**src/rtl/cpu_hs_pkg.sv**
```systemverilog
// Shared handshake definitions for the four-phase req/ack responder and
// initiator FSMs of the fetch/decode redirect path.
package cpu_hs_pkg;

  localparam int PC_W           = 8;
  localparam int HS_SYNC_STAGES = 2;

  typedef enum logic [1:0] {
    IDLE   = 2'd0,
    OFFER  = 2'd1,
    ACK_HI = 2'd2
  } hs_resp_state_t;

endpackage

```
**src/rtl/hs_sync.sv**
```systemverilog
// N-flop level synchronizer with asynchronous active-high reset to 0.
// N must be at least 2; only single-bit level signals may pass through it.
module hs_sync #(
  parameter int N = 2
) (
  input  logic clk,
  input  logic rst,
  input  logic d,
  output logic q
);

  logic [N-1:0] sync_q;
  logic [N-1:0] sync_d;

  // Shift the asynchronous level one stage deeper each clock.
  always_comb begin
    sync_d = {sync_q[N-2:0], d};
  end

  // Chain flops; cleared on reset so a held request is re-seen afterwards.
  always_ff @(posedge clk or posedge rst) begin
    if (rst) sync_q <= '0;
    else     sync_q <= sync_d;
  end

  assign q = sync_q[N-1];

endmodule

```
**src/rtl/if_redirect_resp.sv**
```systemverilog
// IF-domain responder of the four-phase redirect handshake from ID.
// Synchronizes req, captures the bundled address once req is seen, offers
// it to fetch over valid/ready, and returns a registered ack. Keeps a
// wrapping redirect count and a sticky flag for req dropped before ack.
module if_redirect_resp
  import cpu_hs_pkg::*;
#(
  parameter int ADDR_W      = PC_W,
  parameter int SYNC_STAGES = HS_SYNC_STAGES,  // 2..4
  parameter int CNT_W       = 8
) (
  input  logic              clk_if,
  input  logic              reset,
  input  logic              req_in,
  input  logic [ADDR_W-1:0] addr_in,
  output logic              ack_out,
  output logic              redir_valid,
  output logic [ADDR_W-1:0] redir_addr,
  input  logic              redir_ready,
  output logic [CNT_W-1:0]  redir_count,
  output logic              proto_err
);

  logic req_s;

  hs_sync #(.N(SYNC_STAGES)) u_req_sync (
    .clk (clk_if),
    .rst (reset),
    .d   (req_in),
    .q   (req_s)
  );

  hs_resp_state_t    state_q, state_d;
  logic              ack_q, ack_d;
  logic              valid_q, valid_d;
  logic [ADDR_W-1:0] addr_q, addr_d;
  logic [CNT_W-1:0]  count_q, count_d;
  logic              err_q, err_d;

  // Next state and next registered outputs of the handshake FSM.
  always_comb begin
    state_d = state_q;
    ack_d   = ack_q;
    valid_d = valid_q;
    addr_d  = addr_q;
    count_d = count_q;
    err_d   = err_q;
    case (state_q)
      IDLE: begin
        // addr_in is only looked at once req_s is high: bundled-data
        // guarantee says it has been stable since req_in rose.
        if (req_s) begin
          addr_d  = addr_in;
          valid_d = 1'b1;
          state_d = OFFER;
        end
      end
      OFFER: begin
        if (redir_ready) begin
          count_d = count_q + CNT_W'(1);
          valid_d = 1'b0;
          if (req_s) begin
            ack_d   = 1'b1;
            state_d = ACK_HI;
          end else begin
            // Transfer happened but req is already gone: no ack phase.
            err_d   = 1'b1;
            state_d = IDLE;
          end
        end else if (!req_s) begin
          err_d   = 1'b1;
          valid_d = 1'b0;
          state_d = IDLE;
        end
      end
      ACK_HI: begin
        if (!req_s) begin
          ack_d   = 1'b0;
          state_d = IDLE;
        end
      end
      default: begin
        ack_d   = 1'b0;
        valid_d = 1'b0;
        state_d = IDLE;
      end
    endcase
  end

  // State and registered outputs; reset drops any offer or ack at once.
  always_ff @(posedge clk_if or posedge reset) begin
    if (reset) begin
      state_q <= IDLE;
      ack_q   <= 1'b0;
      valid_q <= 1'b0;
      addr_q  <= '0;
      count_q <= '0;
      err_q   <= 1'b0;
    end else begin
      state_q <= state_d;
      ack_q   <= ack_d;
      valid_q <= valid_d;
      addr_q  <= addr_d;
      count_q <= count_d;
      err_q   <= err_d;
    end
  end

  assign ack_out     = ack_q;
  assign redir_valid = valid_q;
  assign redir_addr  = addr_q;
  assign redir_count = count_q;
  assign proto_err   = err_q;

endmodule
```
**config.mk**
```make
export PLATFORM = asap7
export DESIGN_NAME = if_redirect_resp
export DESIGN_NICKNAME = d
export VERILOG_FILES = /design/src/rtl/cpu_hs_pkg.sv /design/src/rtl/hs_sync.sv /design/src/rtl/if_redirect_resp.sv
export SDC_FILE = /design/constraint.sdc
export NUM_CORES = 1
export LEC_CHECK = 0
export BUFFER_PORTS_ARGS = -buffer_cell BUFx2_ASAP7_75t_R
export CAP_MARGIN = 20
export CELL_PAD_IN_SITES_DETAIL_PLACEMENT = 1
export CELL_PAD_IN_SITES_GLOBAL_PLACEMENT = 2
export CORE_MARGIN = 3
export CORE_UTILIZATION = 34
export CORNER = TC
export CTS_CLUSTER_DIAMETER = 15
export CTS_CLUSTER_SIZE = 8
export DETAILED_ROUTE_END_ITERATION = 10
export PLACE_DENSITY_LB_ADDON = 0.1
export SETUP_SLACK_MARGIN = 50.0
export SYNTH_ARGS = -nofsm -noshare
export SYNTH_HDL_FRONTEND = slang
export SYNTH_SLANG_ARGS = --single-unit
export TNS_END_PERCENT = 50
```
**constraint.sdc**
```tcl
# times in ps, capacitances in fF
create_clock -name clk_if -period 290 [get_ports clk_if]
set_input_delay 43.5 -clock clk_if [delete_from_list [all_inputs] [get_ports clk_if]]
set_output_delay 43.5 -clock clk_if [all_outputs]
set_load 2 [all_outputs]
```
==> results of run 1 <==
## layout make-up
| class | instances | share of cell area (%) |
|---|---|---|
| clock buffers | 4 | 1.46 |
| inverters | 25 | 5.54 |
| multi-input cells | 44 | 23.7 |
| flip-flops and latches | 23 | 43.6 |
| well taps | 46 | 6.71 |
| tie cells | 23 | 5.03 |
| repair buffers | 37 | 13.9 |
## power breakdown
group	internal (W)	switching, W
clock network	0.0000141	0.0000277
registers	0.000122	0.0000236
logic	0.0000607	0.0000567
## worst paths after layout
kind | from | to | slack (ps)
hold reg to reg | u_req_sync.sync_q[0] | u_req_sync.sync_q[1] | 45
setup reg to reg | redir_count[1] | redir_count[6] | 57
max in group asynchronous | reset | redir_count[3] | 215
min in group asynchronous | reset | redir_count[7] | 37
setup / recovery | redir_count[1] | redir_count[6] | 57
hold / removal | req_in | u_req_sync.sync_q[0] | 5
## cell families after synthesis
family                 count (synthesis)
buffers and inverters                 28
flip-flops                            23
AND/OR/NAND/NOR                       22
AO/OA/AOI/OAI                         15
XOR/XNOR                               7
other                                  1
## state kept, by name (all words and copies together) (netlist names)
name,flops
redir_valid,1
redir_count,8
u_req_sync.sync_q,2
state_q,2
redir_addr,8
ack_out,1
proto_err,1
## critical path, delay by kind of cell, from the launching register on
| kind | cells | cell delay [ps] |
|---|---|---|
| XOR/XNOR | 1 | 14 |
| flip-flops | 1 | 76 |
| AND/OR/NAND/NOR | 2 | 125 |
## layer usage
layer | track usage, % | vias up
M7 | 0 | -
M6 | 0 | 0
M5 | 1.69 | 0
M4 | 1.72 | 17
M3 | 4.16 | 45
M2 | 4.98 | 511
M1 | - | 383
## cells in the final DEF, fill, tap and decap left out
| master | count |
|---|---|
| AO21x1 | 1 |
| AND2x2 | 2 |
| OR3x1 | 5 |
| XNOR2x1 | 2 |
| AO32x1 | 1 |
| OAI21x1 | 2 |
| BUFx2 | 35 |
| OA21x2 | 10 |
| XNOR2x2 | 5 |
| AOI21x1 | 1 |
| INVx2 | 1 |
| OR5x1 | 2 |
| BUFx3 | 6 |
| TIEHIx1 | 23 |
| NOR2x1 | 2 |
| DFFASRHQNx1 | 23 |
| OR4x1 | 2 |
| NAND2x1 | 9 |
| INVx1 | 24 |
## through the flow
stage	worst slack, ps	cells	power (W)	hold WS [ps]	instance area (um2)
2_1_floorplan	51.0	118	0.000226	33.1	15.8
3_3_place_gp	45.6	192	0.000266	47.2	19.2
3_5_place_dp	42.5	192	0.000267	47.8	19.2
4_1_cts	50.1	202	0.000311	2.68	20.0
5_1_grt	50.0	202	0.000321	0.684	20.0
6_report	57.1	202	0.000305	5.34	20.0
## what timing repair did
action	4_1_cts	5_1_grt
pin swaps	2	1
setup endpoints to repair	4	2
hold buffers	1	0
hold endpoints to repair	1	0
setup buffers	5	0
==> results.yml, run 1 <==
sta:
  slew_violations: 0
  post-route-min-period_ps: 233
  setup_viol: 0
  max_freq_ghz: 4.29
  final_hold_viol_count: 0
  rsz0062_at_grt: "false"
  fin_worst_skew_ps: 3.91
  tightest_slew_ps: 199
  setup_tns_ps: 0
  maxSlewHeadroom_pct: 37.8
  finalCritPeriodShare_pct: 80.3
placed_design:
  hpwl_um: 254
  portBuffers: 30
  routabilityCongestion: 0.474
synthesis:
  synth_compound_area_share_pct: 10.6
  async_reset_ff_share_pct: 100
  synth_seq_cells: 23
  yosysTopAreaCellShare_pct: 58.7
  syn_inst: 96
  synth-main-ff-cell: "DFFASRHQNx1"
  synth_area_um2: 14.9
  ys_seq_area_share_pct: 58.7
  synth-simple-area-share_pct: 13.5
  avgSynthCellArea_um2: 0.155
  yosysTopAreaCell: "DFFASRHQNx1"
  synthTopCellsByArea: "DFFASRHQNx1 (59%), INVx1 (7.1%), OA21x2 (6.9%)"
  synthAdderAreaFrac_pct: 0
  synth-warning-count: 1
  synth_comb_area_leader: "simple AND/OR/NAND/NOR gates"
  synth_xor_area_share_pct: 7.75
  synth.most_common_cell: "INVx1"
  synth_cell_types: 19
  synth_common_cells: "INVx1 (24), DFFASRHQNx1 (23), OA21x2 (10)"
drt:
  drc: 0
  via_per_inst: 4.73
  vias: 956
  drt-initial-drc-count: 9
  dr.pass1.iters: 2
  routedWlPerCell_um: 1.62
  routed_wl_um: 327
  ant_nets: 0
  dr_wl_m4_um: 37
  m3_length_um: 134
  top_layer_used: "M5"
  wirelength_m2_um: 127
cts:
  clk_latency_ps: 48
  cts_tree: "built"
  clk_pin_slew_ps: 38
  cts.path.max_buffers: 2
  clock_sinks: 23
  h-tree-depth: 1
  clockRootBuffer: "BUFx2"
  cts_resized: 0
  cts_buffers: 3
final_layout:
  n_antenna_cell: 0
  multi_input_area_um2: 4.74
  ff_latch_area_um2: 8.72
  layout.nets: 169
  area_growth_pct: 34.5
  final_core_util_pct: 49.3
  layout-drive-gt1-share_pct: 37.8
  fill_cells: 299
critical_path:
  required_ps: 321
  arrival_ps: 264
  critical_path_class: "flop to flop"
  cpPeakStageDelay_ps: 76
  crit_chain: "OR5x1 -> OR5x1 -> XNOR2x1"
  r2r_cells: 3
  cpMostUsedCell: "OR5x1"
  critPathSlowestCell: "DFFASRHQNx1"
  crit_fanout: 6
  critPathCaptureType: "flop"
  startpoint_type: "flop"
grt:
  grt_max_degree: 24
  grt_pass1_wl_um: 509
  grt_usage_pct: 2.52
  grt_pass1_vias: 936
  overflow: 0
power:
  peakVddDrop_v: 0.00343
  power_density_mw_per_mm2: 15200
  leakage_nw: 12.0
floorplan:
  pin_count: 31
  fp.dieW_um: 12.6
  num_rows: 23
  start_util_pct: 36.6
  die_area_um2: 159
  coreArea_um2: 40.6
  die_y_um: 12.6
run:
  cap_violations: 0
min_path:
  holdPathStages: 2
  hold_class: "input pin to flop"
run_status:
  outcome: "finished, final reports clean"
Note: power is estimated with default switching activity, not from simulation.
==> run 2, diff against run 1 <==
ABC_AREA = 1   (was not set)
CORE_UTILIZATION = 32   (was 34)
clock period = 204 ps   (was 290 ps; I/O delays follow)
==> run 2 against run 1 <==
Cell count rose by 23%; critical path type is now flop to output port; highest routed layer unchanged; count of clock-buffer cells in the layout did not move; area after synthesis rose by 8.5%; core utilization rose by 3.6 points; first-iteration DRC count rose by 56%; final area rose by 26%; sequential share of layout area fell by 9.1 points; total power rose by 74%.
==> results.yml, run 2 <==
run_status:
  outcome: "finished, final reports clean"
grt:
  grt_max_degree: 24
  grt_pass1_vias: 1228
  grt_pass1_wl_um: 590
  overflow: 0
  grt_usage_pct: 2.75
sta:
  slew_violations: 0
  rsz0062_at_grt: "true"
  final_hold_viol_count: 0
  hold_slack_ps: 2.02
  maxSlewHeadroom_pct: 77.0
  tightest_slew_ps: 73.7
  post-route-min-period_ps: 202
  setup_tns_ps: 0
  fin_worst_skew_ps: 4.15
  setup_viol: 0
  max_freq_ghz: 4.96
  finalCritPeriodShare_pct: 98.9
drt:
  routed_wl_um: 377
  routedWlPerCell_um: 1.52
  drt-initial-drc-count: 14
  vias: 1186
  via_per_inst: 4.78
  ant_nets: 0
  dr.pass1.iters: 2
  drc: 0
synthesis:
  ys_seq_area_share_pct: 54.1
  avgSynthCellArea_um2: 0.157
  async_reset_ff_share_pct: 100
  synthTopCellsByArea: "DFFASRHQNx1 (54%), NOR2x1 (8.1%), INVx1 (6.5%)"
  synth_area_um2: 16.1
  synth_cell_types: 22
  yosysTopAreaCell: "DFFASRHQNx1"
  synth_common_cells: "INVx1 (24), DFFASRHQNx1 (23), NOR2x1 (15)"
  syn_inst: 103
  synth.most_common_cell: "INVx1"
  synth_seq_cells: 23
  synth-main-ff-cell: "DFFASRHQNx1"
  synth-warning-count: 1
  yosysTopAreaCellShare_pct: 54.1
final_layout:
  layout-drive-gt1-share_pct: 49.5
  n_antenna_cell: 0
  fill_cells: 351
  area_growth_pct: 56.4
  layout.nets: 211
  fin_cells: 248
  layout_commonest_cell: "BUFx3"
  final_area_um2: 25.2
  layout_common_cells: "BUFx3 (40), BUFx2 (25), DFFASRHQNx1 (23), TIEHIx1 (23), INVx1 (18)"
floorplan:
  fp.dieW_um: 13.1
  pin_count: 31
  die_y_um: 13.1
  coreArea_um2: 47.7
  start_util_pct: 33.8
  num_rows: 25
  die_area_um2: 172
power:
  p_int_w: 0.000342
  combinationalPowerShare_pct: 54.2
  sw_frac_of_total_pct: 35.5
  leakage_nw: 18.7
  power_w: 0.000531
  p_clk_share_pct: 11.3
  power_density_mw_per_mm2: 21000
  peakVddDrop_v: 0.00423
  p_seq_share_pct: 34.5
  switchingPower_w: 0.000188
placed_design:
  hpwl_um: 284
  place_area_um2: 20.8
  portBuffers: 30
  routabilityCongestion: 0.492
  dp.cells: 210
cts:
  cts_tree: "built"
  h-tree-depth: 1
  clock_sinks: 23
  cts.path.max_buffers: 2
  clockRootBuffer: "BUFx2"
  cts_buffers: 3
  clk_pin_slew_ps: 39
  clk_latency_ps: 49
critical_path:
  critPathCaptureType: "output port"
  required_ps: 173
  arrival_ps: 171
  critical_path_class: "flop to output port"
  startpoint_type: "flop"
  crit_fanout: 2
  r2r_cells: 4
min_path:
  hold_class: "input pin to asynchronous set/reset pin"
run:
  cap_violations: 0
==> run 2: cell count changes after synthesis, moves of 3 or more <==
cell	previous run	this run
AO21x1	1	9
NAND2x1	9	6
NOR2x1	2	15
OA21x2	10	0
OR3x1	5	0
XNOR2x2	5	0
XOR2x2	0	5
==> run 2: power groups by stage <==
stage / logic [W] / clock network (W) / registers, W
after global placement: 0.000178 / 0 / 0.000191
after detailed placement: 0.000181 / 0 / 0.000191
after CTS: 0.000260 / 0.0000621 / 0.000185
after floorplan: 0.000123 / 0 / 0.000191
after global routing: 0.000304 / 0.0000654 / 0.000185
final: 0.000288 / 0.0000599 / 0.000183
==> run 2: final timing paths <==
| path | from | slack [ps] | endpoint |
|---|---|---|---|
| worst max register to register | redir_count[1] | 5 | redir_count[6] |
| max in group asynchronous | reset | 174 | redir_addr[7] |
| min in group clk_if | redir_ready | 7 | state_q[0] |
| worst max-delay path | redir_count[0] | 2 | redir_count[0] |
| worst min register to register | u_req_sync.sync_q[0] | 45 | u_req_sync.sync_q[1] |
| worst min-delay path | reset | 2 | redir_count[7] |
==> run 2: logic make-up (layout without fill, tap and decap cells) <==
logic type / after synthesis / in the layout / share of synthesized area (%)
AOI/OAI and AO/OA: 18 / 18 / 11.6
buffers and inverters: 28 / 99 / 10.7
DFF: 23 / 23 / 54.1
and+or+nand+nor: 28 / 30 / 18.4
xor gates and xnor gates: 5 / 5 / 4.97
other: 1 / 23 / 0.271
==> run 2: routing by layer <==
layer	vias up	routed length (um)	GRT usage, %
M3	44	173	5.32
M1	475	-	-
M7	-	0	0
M6	0	0	0
M4	23	37	1.65
M5	0	30	1.37
M2	644	136	5.18
==> run 2: through the flow <==
step	setup WS [ps]	utilization, %
after floorplan	-4.94	-
after global placement	9.50	43.6
after detailed placement	6.82	43.6
after CTS	1.55	50.0
after global routing	-4.01	52.8
final	2.28	52.8
==> run 2: final cells by class <==
cell class | instances | area (um2) | share of cell area, %
timing repair buffer | 69 | 6.17 | 24.5
clock buffer | 4 | 0.292 | 1.16
tie | 23 | 1.01 | 3.99
sequential | 23 | 8.72 | 34.6
inverter | 26 | 1.30 | 5.14
multi-input combinational | 53 | 6.28 | 24.9
tap | 50 | 1.46 | 5.78
==> run 2: worst max-delay path, stage by stage, from the launching register on <==
cell	delay, ps
DFFASRHQNx1	72
BUFx3	27
INVx2	8
BUFx6f	15
==> run 2: repair_timing <==
| item | CTS | global route |
|---|---|---|
| setup buffers | 15 | 7 |
| gates resized for setup | 16 | 24 |
| pin swaps | 5 | 19 |
| hold endpoints to repair | 9 | 0 |
| hold buffers | 10 | 0 |
| gates cloned | 2 | 0 |
| endpoints found under the setup margin | 40 | 40 |
